### config.mk
export PLATFORM = ihp-sg13g2
export DESIGN_NAME = cdecn_dp
export DESIGN_NICKNAME = d
export VERILOG_FILES = /design/src/rtl/cdecn_dp.sv
export SDC_FILE = /design/constraint.sdc
export NUM_CORES = 1
export LEC_CHECK = 0
export BUFFER_PORTS_ARGS = -buffer_cell sg13g2_buf_2
export CORE_UTILIZATION = 45
export DETAILED_ROUTE_END_ITERATION = 8
export GPL_TIMING_DRIVEN = 0
export PLACE_DENSITY_LB_ADDON = 0.15
export SYNTH_ARGS = -nofsm -noshare
export SYNTH_HDL_FRONTEND = slang
export SYNTH_SLANG_ARGS = --single-unit
export TNS_END_PERCENT = 20
### constraint.sdc
create_clock -name clock -period 1.3 [get_ports clock]
set_input_delay 0.26 -clock clock [delete_from_list [all_inputs] [get_ports clock]]
set_output_delay 0.26 -clock clock [all_outputs]
set_load 0.02 [all_outputs]
### src/rtl/cdecn_dp.sv
`default_nettype none
// ============================================================================
// Module   : cdecn_dp
// Purpose  : CDEC data path with a single XBUS and an external ALU. It adds a
//            req/ack memory handshake with stall and a registered debug read
//            port. Optional memory watchdog: define MEM_TIMEOUT_EN.
// Revision : 1.0 - initial release
// ============================================================================
module cdecn_dp #(
    parameter int              DW        = 8,
    parameter int              AW        = 8,
    parameter int              NGR       = 3,
    parameter logic [DW-1:0]   RST_PC    = '0,
    parameter int              TO_CYCLES = 255
) (
    input  logic          clock,
    input  logic          reset_N,
    input  logic [11:0]   ctrl,
    output logic [DW-1:0] I,
    output logic [2:0]    SZCy,
    output logic          stall,
    output logic [DW-1:0] alu_x,
    output logic [DW-1:0] alu_t,
    output logic          alu_cy,
    input  logic [DW-1:0] alu_res,
    input  logic [2:0]    alu_szcy,
    output logic [AW-1:0] mem_adrs,
    output logic [DW-1:0] mem_wdata,
    input  logic [DW-1:0] mem_rdata,
    output logic          mem_req,
    output logic          mem_we,
    input  logic          mem_ack,
    output logic          mem_err,
    input  logic [7:0]    resad,
    output logic [DW-1:0] resdt
);

    typedef enum logic [0:0] {
        S_IDLE = 1'b0,
        S_BUSY = 1'b1
    } state_e;

    state_e        state_q, state_d;
    logic [DW-1:0] pc_q, i_q, t_q, r_q, wdr_q, rdr_q, flg_q, resdt_q;
    logic [AW-1:0] mar_q;
    logic [DW-1:0] g_q [NGR];
    logic          req_q, we_q;

    logic [1:0]    w_mmrw;
    logic          w_fwr, w_rwr;
    logic [3:0]    w_xdst, w_xsrc;
    logic          w_rd, w_wr;
    logic [DW-1:0] w_xbus, w_resdt;
    logic          w_idle, w_launch, w_done, w_rd_load, w_to_hit, w_timeout;

    assign w_mmrw = ctrl[11:10];
    assign w_fwr  = ctrl[9];
    assign w_rwr  = ctrl[8];
    assign w_xdst = ctrl[7:4];
    assign w_xsrc = ctrl[3:0];
    assign w_rd   = (w_mmrw == 2'b10);
    assign w_wr   = (w_mmrw == 2'b01);

    always_comb begin
        w_xbus = '1;
        case (w_xsrc)
            4'd0:    w_xbus = pc_q;
            4'd1:    w_xbus = r_q;
            4'd2:    w_xbus = rdr_q;
            4'd3:    w_xbus = flg_q;
            default: ;
        endcase
        for (int k = 0; k < NGR; k++) begin
            if (w_xsrc == 4'(8 + k)) w_xbus = g_q[k];
        end
    end

    always_comb begin
        state_d   = state_q;
        w_idle    = (state_q == S_IDLE);
        w_launch  = 1'b0;
        w_done    = 1'b0;
        w_rd_load = 1'b0;
        w_to_hit  = 1'b0;
        case (state_q)
            S_IDLE: begin
                if (w_rd || w_wr) begin
                    state_d  = S_BUSY;
                    w_launch = 1'b1;
                end
            end
            S_BUSY: begin
                // An ack in the watchdog's final cycle still completes normally.
                if (mem_ack) begin
                    state_d   = S_IDLE;
                    w_done    = 1'b1;
                    w_rd_load = ~we_q;
                end else if (w_timeout) begin
                    state_d  = S_IDLE;
                    w_done   = 1'b1;
                    w_to_hit = 1'b1;
                end
            end
            default: state_d = S_IDLE;
        endcase
    end

`ifdef MEM_TIMEOUT_EN
    localparam int c_TO_W = (TO_CYCLES > 1) ? $clog2(TO_CYCLES) : 1;
    logic [c_TO_W-1:0] to_cnt_q;
    logic              err_q;

    assign w_timeout = (to_cnt_q == c_TO_W'(TO_CYCLES - 1));
    assign mem_err   = err_q;

    always_ff @(posedge clock or negedge reset_N) begin
        if (!reset_N) begin
            to_cnt_q <= '0;
            err_q    <= 1'b0;
        end else begin
            if (w_launch) begin
                to_cnt_q <= '0;
            end else if (state_q == S_BUSY) begin
                to_cnt_q <= to_cnt_q + 1'b1;
            end
            if (w_to_hit) err_q <= 1'b1;
        end
    end
`else
    assign w_timeout = 1'b0;
    assign mem_err   = 1'b0;
`endif

    always_ff @(posedge clock or negedge reset_N) begin
        if (!reset_N) begin
            state_q <= S_IDLE;
            pc_q    <= RST_PC;
            i_q     <= '0;
            t_q     <= '0;
            r_q     <= '0;
            mar_q   <= '0;
            wdr_q   <= '0;
            rdr_q   <= '0;
            flg_q   <= '0;
            req_q   <= 1'b0;
            we_q    <= 1'b0;
            resdt_q <= '0;
            for (int k = 0; k < NGR; k++) g_q[k] <= '0;
        end else begin
            state_q <= state_d;
            resdt_q <= w_resdt;
            if (w_launch) begin
                req_q <= 1'b1;
                we_q  <= w_wr;
            end else if (w_done) begin
                req_q <= 1'b0;
                we_q  <= 1'b0;
            end
            if (w_rd_load) rdr_q <= mem_rdata;
            if (w_idle) begin
                case (w_xdst)
                    4'd0:    pc_q  <= w_xbus;
                    4'd1:    i_q   <= w_xbus;
                    4'd2:    t_q   <= w_xbus;
                    4'd3:    mar_q <= w_xbus[AW-1:0];
                    4'd4:    wdr_q <= w_xbus;
                    default: ;
                endcase
                for (int k = 0; k < NGR; k++) begin
                    if (w_xdst == 4'(8 + k)) g_q[k] <= w_xbus;
                end
                if (w_rwr) r_q <= alu_res;
                if (w_fwr) flg_q <= {{(DW-4){1'b0}}, alu_szcy, 1'b0};
            end
        end
    end

    always_comb begin
        w_resdt = '0;
        case (resad)
            8'h00:   w_resdt = pc_q;
            8'h01:   w_resdt = i_q;
            8'h02:   w_resdt = t_q;
            8'h03:   w_resdt = r_q;
            8'h04:   w_resdt[AW-1:0] = mar_q;
            8'h05:   w_resdt = mem_rdata;
            8'h06:   w_resdt = rdr_q;
            8'h07:   w_resdt = wdr_q;
            8'h10:   w_resdt = flg_q;
            8'h11:   w_resdt[3:0] = {mem_err, we_q, req_q, stall};
            default: ;
        endcase
        for (int k = 0; k < NGR; k++) begin
            if (resad == 8'(8 + k)) w_resdt = g_q[k];
        end
    end

    assign I         = i_q;
    assign SZCy      = flg_q[3:1];
    assign stall     = (state_q == S_BUSY);
    assign alu_x     = w_xbus;
    assign alu_t     = t_q;
    assign alu_cy    = flg_q[1];
    assign mem_adrs  = mar_q;
    assign mem_wdata = wdr_q;
    assign mem_req   = req_q;
    assign mem_we    = we_q;
    assign resdt     = resdt_q;

endmodule
`default_nettype wire

# After elaboration in Yosys (flattened, before gate mapping)
# Cells that the tools add are included.
# totals
elab_cells	79
out_inout_bits	56
ff_bits	94
# classes
n_bitwise	2
reduce_logical	15
eq_ne	27
n_mux	20
# op_table
cell	n
$mux 8	6
$pmux 4 s10	1
$eq 8x3->1 const B	4
$pmux 4 s8	1
$pmux 8 s4	1
$eq 4x4->1 const B	6
$eq 8x4->1 const B	3
$reduce_and 2->1	10
$eq 4x2->1 const B	4
$eq 8x2->1 const B	2
$eq 8x5->1 const B	2
$mux 1	10
$eq 4x1->1 const B	2
$eq 8x1->1 const B	1
$logic_not 4->1	2
$logic_not 8->1	1
$eq 4x3->1 const B	1
$eq 2x1->1 const B	1
$eq 2x2->1 const B	1
$not 1->1	2
$pmux 1 s2	1
$reduce_bool 2->1	1
$logic_or 1x1->1	1

# Depth between registers and ports, before layout
# Gate-level depths: netlist of the first run.
# logic_depth
depth_word	5
mapped_depth	8

# Least setup slack after synthesis of the first run
# No wires, ideal clock.
# synth_path
kind	input to output
start	input ctrl[3]
end	output alu_x[6]
required_time_ns	1.040
path_buffers	3
setup_slack_ns	0.110
cell_stages	7
t_arrival_ns	0.930
cell_sequence	buf_4 nor2b_1 and2_1 buf_4 nand2_1 o21ai_1 buf_2
# synth_between
elab_chain_cells	5
elab_cells_between_ends	11
# synth_rtl
element	line	source
start: declaration	18	input logic [11:0] ctrl,
$eq 4x2->1, or another cell as far along	66	case (w_xsrc)
$pmux 8 s4	66	
$mux 8 (2 in series)	74	if (w_xsrc == 4'(8 + k)) w_xbus = g_q[k];
$mux 8 *	74	
end: declaration	22	output logic [DW-1:0] alu_x,
# Mark *: on every way between the ends. The rest lies on a longest branch, timed or not.

# Worst setup path after layout of the first run
# layout_path
start	input ctrl[0]
end	output alu_x[1]
# The elaborated chain is that of the path after synthesis.

==> results.md, run 1 <==
- The endpoint arrival time on the critical path is about 1100 ps.
- In this run, placement finished with an instance count of slightly below 600.
- Based on the critical path, the design can be clocked at up to approximately 0.74 GHz.
- After technology mapping, the gate count stands at 454.
- The number of buffers and inverters on the critical path is 5.
- For this design the total switching power over the nets is 0.00248 W.
- Of the total power, combinational logic draws 0.219.
- In this run the worst path has a maximum fanout of 8.
- The final non-filler cell total is between 600 and 700.
- The clock slew seen by the registers of the worst setup and hold paths is 30 ps.
- The instance count along the most critical hold path is 2.
- The flop and latch count out of synthesis is 94.
- The transition at the pin with the smallest max-transition slack is 464 ps.
- In this run, the number of DRC markers left after iteration 0 of detailed routing was 281.
- The clock root buffer is sg13g2_buf_8.
- After global routing the overflow that remains totals 0.
- The share of the Yosys chip area taken by registers is 0.501.
- After floorplanning, the core was divided into 37 placement rows.
- The most used flip-flop cell after synthesis is sg13g2_dfrbpq_1.
- Ranked by total cell area, the synthesized netlist is headed by sg13g2_dfrbpq_1 50%, sg13g2_mux2_1 21%, sg13g2_a221oi_1 3.0%, sg13g2_a22oi_1 2.4%, sg13g2_buf_8 1.8%.
- Setup repair after global routing could not meet its margin everywhere.
- At the later pin of the worst-skew pair, clock insertion delay measures roughly 300 ps.
- Setup violations remaining at the end of the flow were counted as 7.
- 0 antenna diodes ended up in the layout.
- The distinct cell type count of the synthesized netlist is 31.
- The clock arrives with roughly 4.3 ps of skew.
- The critical path endpoint category is an output pin.
- Entering global routing, the biggest net connects 17 pins.
- For this run, the number of Yosys warnings is 1.
- TritonCTS built the clock tree.
- Among cell families on the critical path, the largest total delay comes from buffers and inverters.
- The number of failing hold endpoints at the final stage came to 0.
- Data on the critical path is required at its endpoint by around 1000 ps.
- The slowest cell on the critical path is sg13g2_a21o_1.
- The sink count of the clock tree is 94.
- Measured against its own limit, the worst slew margin works out to 0.815.
- Once detailed placement completed, the half-perimeter wirelength came to between 15 and 20 mm.
- Of all cell types, the one taking the most synthesized area is sg13g2_dfrbpq_1.
- Before antenna repair, the detailed router went through 4 iterations.
- The max-slew violation total from the final report came to 0.
- Internal power comes to 0.00853 W.
- Counting buffers and inverters, the worst setup path is 9 cells deep.
- By count the netlist is led by 107 x sg13g2_mux2_1, 94 x sg13g2_dfrbpq_1, 20 x sg13g2_a22oi_1, 19 x sg13g2_a221oi_1, 18 x sg13g2_nor2b_1.
- Across every metal layer, demand over resource in global routing totals 0.109.
- The number of design rule violations left after detail routing is 0.
- After layout, the worst setup slack is -56.0 ps.
- The worst setup path is launched from a primary input.
- The most common cell in the synthesized netlist is sg13g2_mux2_1.
- Across the placement rows, the number of tap cells is 0.
- The portion of synthesized cell area occupied by the leading cell type is 0.501.
- The leakage component of the power is roughly 610 nW.
- Relative to the synthesized area, the layout overhead comes to 28.9%.
- The number of nets in the synthesized netlist is 496.
- The floorplan core area is 19,900 µm².
- The summed area of non-filler cells in the final layout is roughly 12,000 µm².
- On the worst path, the slowest cell contributes a delay of ~140 ps.
- The congestion estimate from routability-driven global placement came to approximately 0.50.
- The width of the die is 178 µm.
- The clock share of power is 0.247.
- The number of antenna violations at the first check in global routing is 0.
- Max-cap violations in this run came to 0.
- The shortest clock period the worst path allows after layout is around 1400 ps.
- The worst hold path class is in2reg.
- The flow ran to the end, but the final reports show violations.
- Dividing the detail-routed wire length by the instance count gives 40.0 µm.
- The average cell area after synthesis is slightly above 20 µm².
- The detail route stage leaves a number of antenna-violating nets equal to 0.
- The first global-routing pass estimated approximately 36 mm of wire.
- The critical path goes through buf_16 > buf_16 > buf_16 > nor2b_2 > nand3_1 > a21o_1 > a22oi_1 > buf_4 > buf_8.
- For this configuration, the core starts out at a cell density of 0.461.
- The overall die area is ~32,000 µm².
- The vertical extent of the die is 178 µm.
- The total negative slack is -230 ps.
- The number of max-fanout violations in the final report came to 1.
- The checks that failed: max-fanout violations, negative setup slack.
- In the final layout, the share of cells above drive strength 1 is 0.293.
- The net switching fraction of the power is 0.226.
- The number of levels the H-tree was split into is 4.
- Port buffering added 91 buffers.
- The total wire length is 25.1 mm.
- The detailed router placed 4,326 vias in this run.
- The total power per unit cell area is just over 900 nW/µm².
- Clock tree synthesis inserted a total of 17 buffers.
- The post-route clock period utilization is 1.04.
- By startpoint and endpoint, the worst setup path is classified as in2out.
- Measured in cells, the most critical reg-to-reg path has a length of 4.
- In this run the cell area measured after placement is approximately 10,000 µm².
- The part of the power in registers is 0.534.
- The final net count is around 670.
- The worst-case IR drop observed on VDD is approximately 0.011 V.
- The number of buffers between clock root and the deepest sink is 2.
- The cell area that synthesis handed to floorplanning was 9190 µm².
- The number of global-route vias before repair is ~4,500.
- Counting stages on the worst path, the most repeated cell is sg13g2_buf_16.
- Dividing the detail-routed via count by the number of cells gives 6.88.
- The number of top-level pins is slightly below 100.
cell families (layout without fill, tap and decap cells):
group | Yosys count | after routing | synth area share
simple gates | 128 | 128 | 0.131
flops | 94 | 94 | 0.501
buf+inv | 48 | 223 | 0.0547
compound gates | 73 | 73 | 0.0888
other cells | 1 | 1 | 0.000790
mux | 110 | 110 | 0.224
worst register-to-register path, stage by stage, from the launching register on:
cell	delay, ps
sg13g2_dfrbpq_1	200
sg13g2_nor3_1	230
sg13g2_nand2_1	100
sg13g2_buf_1	300
sg13g2_mux2_1	210
registers in the layout (all words and copies together) (netlist names):
name / flops
resdt: 8
stall: 1
rdr_q: 8
r_q: 8
mem_we: 1
pc_q: 8
alu_t: 8
I: 8
mem_adrs: 8
flg_q: 3
mem_wdata: 8
mem_req: 1
g_q: 24
per-layer routing:
layer	vias up	global-route usage	wire length, µm
Metal1	2087	-	-
Metal2	2048	0.261	12100
Metal3	187	0.178	11600
Metal4	4	0.00614	1480
Metal5	-	0	17
cell type report:
type                    instances  area (µm²)
plain buffers                  39         553
clock buffers                  17         749
clock inverters                 2        10.9
fillers                       980        8090
inverters                       7        39.9
multi-input cells             311        4100
flip-flops and latches         94        4630
tie cells                       1        7.26
repair buffers                158        1750
layout by cell type (no fill, tap or decap), types with 5 or more instances in the layout:
cell,n
sg13g2_nand2_1,15
sg13g2_a22oi_1,20
sg13g2_buf_4,6
sg13g2_nor2_1,11
sg13g2_inv_1,8
sg13g2_dfrbpq_2,15
sg13g2_and2_1,9
sg13g2_or2_1,8
sg13g2_buf_2,102
sg13g2_buf_16,23
sg13g2_nand2b_1,13
sg13g2_nand3b_1,5
sg13g2_mux2_1,107
sg13g2_dfrbpq_1,79
sg13g2_nand4_1,8
sg13g2_buf_1,59
sg13g2_o21ai_1,17
sg13g2_buf_8,24
sg13g2_nor3_1,8
sg13g2_nor2b_1,15
sg13g2_nor2b_2,5
sg13g2_a221oi_1,19
sg13g2_and3_1,5
sg13g2_nand3_1,15
sg13g2_a21oi_1,13
what timing repair did:
action                     CTS  global route
pin swaps                   17            10
setup buffers               18             9
gates resized for setup     75            21
setup endpoints to repair   58            27
hold buffers                 0             0
path summary, 6_finish.rpt:
check / start / endpoint / slack, ps
max reg2reg: stall / I[3] / 130
max: ctrl[0] / alu_x[1] / -60
min in group asynchronous: reset_N / g_q[16] / 380
max in group asynchronous: reset_N / pc_q[1] / 390
min reg2reg: g_q[3] / g_q[3] / 320
min: mem_ack / stall / 130
metrics by stage:
step                      hold slack, ps  power, W   util  setup WS, ps
final                                126    0.0110  0.594         -56.0
after global routing                 115    0.0114  0.594          -146
after CTS                            118    0.0110  0.586         -90.6
after detailed placement             306   0.00808  0.517          -867
after global placement               296   0.00799  0.502          -380
after floorplan                      279   0.00715      -           110
power groups by stage:
stage	clock network (W)	registers, W	logic [W]
final	0.00272	0.00588	0.00241
after global routing	0.00286	0.00599	0.00259
after detailed placement	0	0.00589	0.00219
after global placement	0	0.00587	0.00212
after floorplan	0	0.00598	0.00117
after CTS	0.00274	0.00587	0.00237
(Power assumes the default switching activity.)
==> run 2: changes to the inputs <==
--- a/config.mk
+++ b/config.mk
@@ -6,6 +6,7 @@
 export NUM_CORES = 1
 export LEC_CHECK = 0
 export BUFFER_PORTS_ARGS = -buffer_cell sg13g2_buf_2
+export CORE_ASPECT_RATIO = 2
 export CORE_UTILIZATION = 45
 export DETAILED_ROUTE_END_ITERATION = 8
 export GPL_TIMING_DRIVEN = 0
==> constraint.sdc (replaced) <==
create_clock -name clock -period 1.5 [get_ports clock]
set_input_delay 0.3 -clock clock [delete_from_list [all_inputs] [get_ports clock]]
set_output_delay 0.3 -clock clock [all_outputs]
set_load 0.02 [all_outputs]
==> results.md, run 2 (synthesis gave the netlist of run 1 again) <==
- The worst-case clock skew came to 13.0 ps (was 4.27 ps).
- The setup slack of the worst register-to-register path is 30 ps (was 130 ps).
- The peak fanout along the critical path is 8 (unchanged).
- The startpoint of the lowest-slack hold path is alu_res[3] (was mem_ack).
- The HPWL after detailed placement is 18.8 mm (was 18.3 mm).
- The worst hold path class is in2reg (unchanged).
- Violated checks: max-fanout violations, negative setup slack (unchanged).
- The final net count is 673 (was 671).
- The worst flop-to-flop path startpoint is pc_q[3] (was stall).
- The internal power is 0.00735 W (was 0.00853 W).
- The sort of element at the start of the critical path is a primary input (unchanged).
- The total wire length is 25.2 mm (was 25.1 mm).
- The area occupied by multi-input gates is 4110 µm² (was 4100 µm²).
- The total negative slack is -55.7 ps (was -230 ps).
- The number of global-route vias before repair came to 4,531 (was 4,459).
- The floorplan core area was 20,100 µm² (was 19,900 µm²).
- The sink count of the clock tree came to 94 (unchanged).
- The leakage component of the power was 618 nW (was 613 nW).
- The total power per unit cell area was 814 nW/µm² (was 930 nW/µm²).
- The total routing usage reported by global routing is 0.109 (about the same).
- The standard cell area after detailed placement is 10,300 µm² (about the same).
- The wire length of the first global-routing pass is 36.2 mm (was 36.4 mm).
- The number of top-level pins is 98 (unchanged).
- The maximum number of pins on one net before global-route repair is 17 (unchanged).
- The clock tree from TritonCTS is done (unchanged).
- The max-slew violation total from the final report is 0 (unchanged).
- The depth of the most critical reg-to-reg path is 14 (was 4).
- The final-report setup violation count is 2 (was 7).
- The endpoint arrival time on the critical path came to 1250 ps (was 1100 ps).
- Outcome: complete, but fails checks (unchanged).
- The timing startpoint of the critical path is ctrl[0] (unchanged).
- The number of antenna violations at the first check in global routing is 0 (unchanged).
- The endpoint of the lowest-slack register-to-register path is g_q[3] (was I[3]).
- The final weighted congestion in routability-driven placement is 0.545 (was 0.500).
- The number of failing hold endpoints at the final stage is 0 (unchanged).
- The number of max-cap violations is 0 (unchanged).
- The clock root buffer is sg13g2_buf_8 (unchanged).
- The cell count after placement was 584 (was 585).
- The most common cell after layout, fill and taps aside is sg13g2_mux2_1 (unchanged).
- The overall die area is 32,300 µm² (was 31,600 µm²).
- The critical path endpoint category is an output pin (unchanged).
- The register ranked first by flip-flop count is g_q (unchanged).
- The number of levels the H-tree was split into came to 4 (unchanged).
- The combinational power share was 0.216 (was 0.219).
- The number of buffers between clock root and the deepest sink is 2 (unchanged).
- The number of nets still failing antenna checks after routing was 0 (unchanged).
- The core occupancy in the finished layout came to 0.582 (was 0.594).
- The data required time of the critical path is 1200 ps (was 1040 ps).
- The clock share of power came to 0.248 (was 0.247).
- The clock latency on the worst-skew pair is 300 ps (about the same).
- The worst-case setup margin in the final layout was -47.6 ps (was -56.0 ps).
- The count of filler cells inserted in the layout was 1,056 (was 980).
- The share of layout cells above drive strength 1 is 0.261 (was 0.293).
- The storage element area is 4610 µm² (was 4630 µm²).
- The summed area of non-filler cells in the final layout is 11,700 µm² (was 11,800 µm²).
- The peak supply drop was 0.0112 V (was 0.0107 V).
- The part of the power in registers is 0.536 (was 0.534).
- The vertical extent of the die is 237 µm (was 178 µm).
- The wire length per cell after detailed routing is 40.0 µm (about the same).
- Setup repair after global routing missed its margin: yes (unchanged).
- Based on the critical path, the design can be clocked at up to roughly 0.65 GHz.
- The total number of tap cells came to 0 (unchanged).
- The effective utilization at floorplan is 0.457 (was 0.461).
- The number of flip-flops in the largest register was 24 (unchanged).
- The number of design rule violations left after detail routing was 0 (unchanged).
- The number of detailed-routing iterations run before antenna repair came to 5 (was 4).
- The post-route clock period utilization is 1.03.
- The number of violations reported at the end of detailed-routing iteration 0 is 348 (was 281).
- The sum of overflow across all layers after global routing is 0 (unchanged).
- The start-to-end type of the worst setup path is in2out (unchanged).
- The floorplan row count came to 53 (was 37).
- The capturing instance or port of the critical path was alu_x[3] (was alu_x[1]).
- For the finished layout, the period the worst path requires is around 1500 ps.
- The final non-filler cell total was 631 (was 629).
- The count of input and output buffers is 91 (unchanged).
- The area growth from synthesis to layout was 27.4% (was 28.9%).
- The number of max-fanout violations in the final report was 1 (unchanged).
- The worst slew margin relative to its limit is 0.831 (was 0.815).
- The switching power total is 0.00218 W (was 0.00248 W).
- The transition at the pin with the smallest max-transition slack is 423 ps (was 464 ps).
- The clock buffer count from CTS is 17 (unchanged).
- The antenna diode instance count is 0 (unchanged).
- The detailed-route via count was 4,442 (was 4,326).
- The width of the die is 136 µm (was 178 µm).
- The clock slew seen by the registers of the worst setup and hold paths is 30 ps (about the same).
- The net switching fraction of the power is 0.229 (was 0.226).
- The via-per-instance ratio was 7.04 (was 6.88).
- Most frequent cells in the layout: 107 x sg13g2_mux2_1, 99 x sg13g2_buf_2, 90 x sg13g2_dfrbpq_1, 70 x sg13g2_buf_1, 24 x sg13g2_buf_8 (was 107 x sg13g2_mux2_1, 102 x sg13g2_buf_2, 79 x sg13g2_dfrbpq_1, 59 x sg13g2_buf_1, 24 x sg13g2_buf_8).
run 2: cell types whose count changed in the layout (fill, tap and decap cells not counted), sizes merged:
| cell | delta |
|---|---|
| buf | +2 |
run 2: power groups by stage:
stage / logic (W) / clock network [W] / registers [W]
4_1_cts: 0.00200 / 0.00238 / 0.00511
5_1_grt: 0.00221 / 0.00247 / 0.00520
3_5_place_dp: 0.00191 / 0 / 0.00513
2_1_floorplan: 0.00101 / 0 / 0.00518
3_3_place_gp: 0.00185 / 0 / 0.00511
6_report: 0.00206 / 0.00236 / 0.00510
run 2: cell type report:
type	instances	share of cell area
Sequential cell	94	0.394
Multi-Input combinational cell	311	0.351
Timing Repair Buffer	160	0.142
Clock buffer	17	0.0640
Buffer	39	0.0436
Inverter	7	0.00326
Clock inverter	2	0.000930
Tie cell	1	0.000620
run 2: through the flow:
stage          setup slack (ps)  hold slack [ps]  power [W]
6_report                  -47.6              181    0.00952
2_1_floorplan               230              279    0.00620
5_1_grt                    -104              154    0.00987
4_1_cts                   -57.8              166    0.00949
3_3_place_gp               -228              301    0.00696
3_5_place_dp               -671              301    0.00704
run 2: worst max-delay path, cell delays in order:
cell and delay [ps]:
sg13g2_buf_8 60, sg13g2_buf_8 70, sg13g2_buf_16 80, sg13g2_nor2b_2 90, sg13g2_a221oi_1 200, sg13g2_o21ai_1 140
sg13g2_buf_1 100, sg13g2_and2_2 120, sg13g2_buf_8 90
run 2: what timing repair did:
| item | CTS | global route |
|---|---|---|
| pin swaps | 8 | 15 |
| gates resized for setup | 36 | 26 |
| hold buffers | 0 | 0 |
| setup buffers | 29 | 8 |
| endpoints found under the setup margin | 51 | 13 |
| gates cloned | 0 | 0 |
run 2: how the worst min path moves through the flow:
stage	endpoint	slack, ps	cells past startpoint
5_1_grt	r_q[3]	150	2
2_1_floorplan	g_q[2]	280	2
4_1_cts	r_q[5]	170	2
6_report	r_q[3]	180	2
3_5_place_dp	g_q[3]	300	2
3_3_place_gp	g_q[3]	300	2
run 2: layer usage:
layer | GRT usage | vias to the layer above | routed length [µm] | part of all wire
Metal5 | 0 | - | 19 | 0.00075
Metal4 | 0.0185 | 2 | 1990 | 0.079
Metal3 | 0.155 | 212 | 10400 | 0.41
Metal2 | 0.277 | 2128 | 12900 | 0.51
Metal1 | - | 2100 | - | -
==> run 3: changes to the inputs <==
--- a/config.mk
+++ b/config.mk
@@ -10,7 +10,7 @@
 export CORE_UTILIZATION = 45
 export DETAILED_ROUTE_END_ITERATION = 8
 export GPL_TIMING_DRIVEN = 0
-export PLACE_DENSITY_LB_ADDON = 0.15
+export PLACE_DENSITY = 0.67
 export SYNTH_ARGS = -nofsm -noshare
 export SYNTH_HDL_FRONTEND = slang
 export SYNTH_SLANG_ARGS = --single-unit
==> results.md, run 3 (synthesis gave the netlist of run 1 again) <==
- The share of layout cells above drive strength 1 is 0.261 (about the same).
- The number of buffer and inverter stages on the critical path is 5 (unchanged).
- The number of nets still failing antenna checks after routing came to 0 (unchanged).
- The sort of element at the start of the critical path is a primary input (unchanged).
- The number of antenna violations at the first check in global routing is 0 (unchanged).
- The shortest clock period the worst path allows after layout is 1630 ps (was 1550 ps).
- The peak supply drop is 0.00678 V (was 0.0112 V).
- The number of max-cap violations is 0 (unchanged).
- The HPWL after detailed placement is 18.9 mm (was 18.8 mm).
- CP cell instances: buf_16 > buf_16 > buf_16 > mux2_1 > a221oi_1 > nand2b_1 > a22oi_1 > buf_4 > buf_8 (was buf_8 > buf_8 > buf_16 > nor2b_2 > a221oi_1 > o21ai_1 > buf_1 > and2_2 > buf_8).
- The worst slew margin relative to its limit was 0.828 (was 0.831).
- The internal power is 0.00734 W (was 0.00735 W).
- The total number of tap cells was 0 (unchanged).
- The number of design rule violations left after detail routing is 0 (unchanged).
- The number of max-fanout violations in the final report is 1 (unchanged).
- The final weighted congestion in routability-driven placement is 0.538 (was 0.545).
- The total wire length is 25.5 mm (was 25.2 mm).
- Most frequent cells in the layout: 107 x sg13g2_mux2_1, 104 x sg13g2_buf_2, 91 x sg13g2_dfrbpq_1, 66 x sg13g2_buf_1 (was 107 x sg13g2_mux2_1, 99 x sg13g2_buf_2, 90 x sg13g2_dfrbpq_1, 70 x sg13g2_buf_1, 24 x sg13g2_buf_8).
- The effective utilization at floorplan came to 0.457 (unchanged).
- The count of input and output buffers is 91 (unchanged).
- The antenna diode instance count is 0 (unchanged).
- The number of failing hold endpoints at the final stage came to 0 (unchanged).
- The endpoint arrival time on the critical path is 1330 ps (was 1250 ps).
- The overall die area is 32,300 µm² (unchanged).
- The floorplan row count was 53 (unchanged).
- The final non-filler cell total is 629 (was 631).
- The wire length on Metal3 is 10.1 mm (was 10.4 mm).
- The number of flip-flops in the largest register is 24 (unchanged).
- The leakage component of the power is 624 nW (was 618 nW).
- The max-slew violation total from the final report is 0 (unchanged).
- The count of hold-fix buffers inserted at cts is 0 (unchanged).
- The sink count of the clock tree is 94 (unchanged).
- The delay of the slowest cell on the worst path came to 250 ps (was 200 ps).
- The width of the die is 136 µm (unchanged).
- The vertical extent of the die was 237 µm (unchanged).
- The core occupancy in the finished layout is 0.579 (was 0.582).
- The transition at the pin with the smallest max-transition slack is 431 ps (was 423 ps).
- The final-report setup violation count is 7 (was 2).
- The total routing usage reported by global routing is 0.109 (about the same).
- The cell count after placement is 584 (unchanged).
- The number of detailed-routing iterations run before antenna repair is 5 (unchanged).
- The start-to-end type of the worst setup path is in2out (unchanged).
- The clock slew seen by the registers of the worst setup and hold paths is 30 ps (about the same).
- The clock root buffer is sg13g2_buf_8 (unchanged).
- The combinational power share came to 0.216 (about the same).
- The standard cell area after detailed placement is 10,300 µm² (unchanged).
- The post-route clock period utilization came to 1.09 (was 1.03).
- The register ranked first by flip-flop count was g_q (unchanged).
- The floorplan core area is 20,100 µm² (unchanged).
- The routed wire length on Metal4 is 2.44 mm (was 1.99 mm).
- The clock share of power was 0.248 (about the same).
- The most common cell after layout, fill and taps aside is sg13g2_mux2_1 (unchanged).
- The via-per-instance ratio is 7.20 (was 7.04).
- The worst hold path class is in2reg (unchanged).
- The routed length on Metal2 is 12.9 mm (about the same).
- The largest delay contributor family on the critical path is buffers and inverters (unchanged).
- The wire length of the first global-routing pass is 36.6 mm (was 36.2 mm).
- The total negative slack is -246 ps (was -55.7 ps).
- Setup repair after global routing missed its margin: yes (unchanged).
- The peak fanout along the critical path is 8 (unchanged).
- The switching power total is 0.00218 W (about the same).
- The number of levels the H-tree was split into came to 4 (unchanged).
- The wire length per cell after detailed routing came to 40.5 µm (was 40.0 µm).
- The sum of overflow across all layers after global routing is 0 (unchanged).
- The clock tree from TritonCTS is done (unchanged).
- The net switching fraction of the power is 0.229 (about the same).
- The worst-case clock skew came to 9.89 ps (was 13.0 ps).
- The slowest cell on the critical path was sg13g2_a221oi_1 (unchanged).
- The maximum number of pins on one net before global-route repair is 17 (unchanged).
- The number of buffers between clock root and the deepest sink is 2 (unchanged).
- The most used cell along the critical path is sg13g2_buf_16 (was sg13g2_buf_8).
- The clock latency on the worst-skew pair is 300 ps (about the same).
- The worst flop-to-flop path startpoint is pc_q[3] (unchanged).
- The highest routed metal layer is Metal5 (unchanged).
- The worst-case setup margin in the final layout is -129 ps (was -47.6 ps).
- The number of violations reported at the end of detailed-routing iteration 0 is 443 (was 348).
- The area growth from synthesis to layout is 26.6% (was 27.4%).
- The part of the power in registers is 0.535 (was 0.536).
- The summed area of non-filler cells in the final layout is 11,600 µm² (was 11,700 µm²).
- The critical path endpoint category is an output pin (unchanged).
- The number of global-route vias before repair is 4,552 (was 4,531).
- The data required time of the critical path is 1200 ps (about the same).
- The detailed-route via count is 4,526 (was 4,442).
- The timing startpoint of the critical path is ctrl[0] (unchanged).
- The startpoint of the lowest-slack hold path is mem_ack (was alu_res[3]).
- Violated checks: max-fanout violations, negative setup slack (unchanged).
- Outcome: complete, but fails checks (unchanged).
- The clock buffer count from CTS came to 17 (unchanged).
- The worst slack after detailed placement is -575 ps (was -671 ps).
- The final net count is 671 (was 673).
- The number of top-level pins is 98 (unchanged).
- The total power per unit cell area was 819 nW/µm² (was 814 nW/µm²).
- The fmax is 0.614 GHz (was 0.646 GHz).
## run 3: cell count changes in the layout (fill, tap and decap cells not counted), sizes merged
cell / before / now
buf: 216 / 214
## run 3: worst reg2reg max path, delay by kind of cell (launching register included)
family          cells  stage delay (ps)
flops               1              190
mux                 1              120
buf+inv            11              740
compound gates      3              290
simple gates        1               70
## run 3: power groups by stage
stage                     Combinational [W]  Sequential, W  Clock, W
after global routing                0.00220        0.00518   0.00248
after CTS                           0.00200        0.00509   0.00239
final                               0.00206        0.00510   0.00236
after floorplan                     0.00101        0.00518         0
after global placement              0.00184        0.00510         0
after detailed placement            0.00191        0.00512         0
## run 3: path summary, 6_finish.rpt
path                       cells past startpoint  slack, ps      endpoint
max                                            9       -130      alu_x[1]
max in group asynchronous                      5        380  mem_wdata[1]
max reg2reg                                   16        -20        g_q[3]
min                                            2        160         stall
min reg2reg                                    2        310        g_q[3]
min in group asynchronous                      3        550        mem_we
## run 3: area by class of cell
type                       count  area [µm²]
fill                        1040        8470
sequential                    94        4610
clock inverter                 2        10.9
timing repair buffer         157        1600
buffer                        40         510
clock buffer                  17         749
tie                            1        7.26
multi-input combinational    311        4110
inverter                       7        38.1
## run 3: through the flow
stage	power [W]	hold WS, ps
6_report	0.00952	159
5_1_grt	0.00986	123
4_1_cts	0.00949	138
3_5_place_dp	0.00703	302
3_3_place_gp	0.00694	299
2_1_floorplan	0.00620	279
## run 3: routing by layer
layer   GRT usage  vias up
Metal3      0.151      254
Metal1          -     2087
Metal5          0        -
Metal4     0.0170        7
Metal2      0.284     2178
## run 3: repair_timing
item	CTS	global route
setup buffers	19	9
endpoints found under the hold margin	0	0
setup endpoints to repair	37	17
pin swaps	6	9
resized for setup	31	22
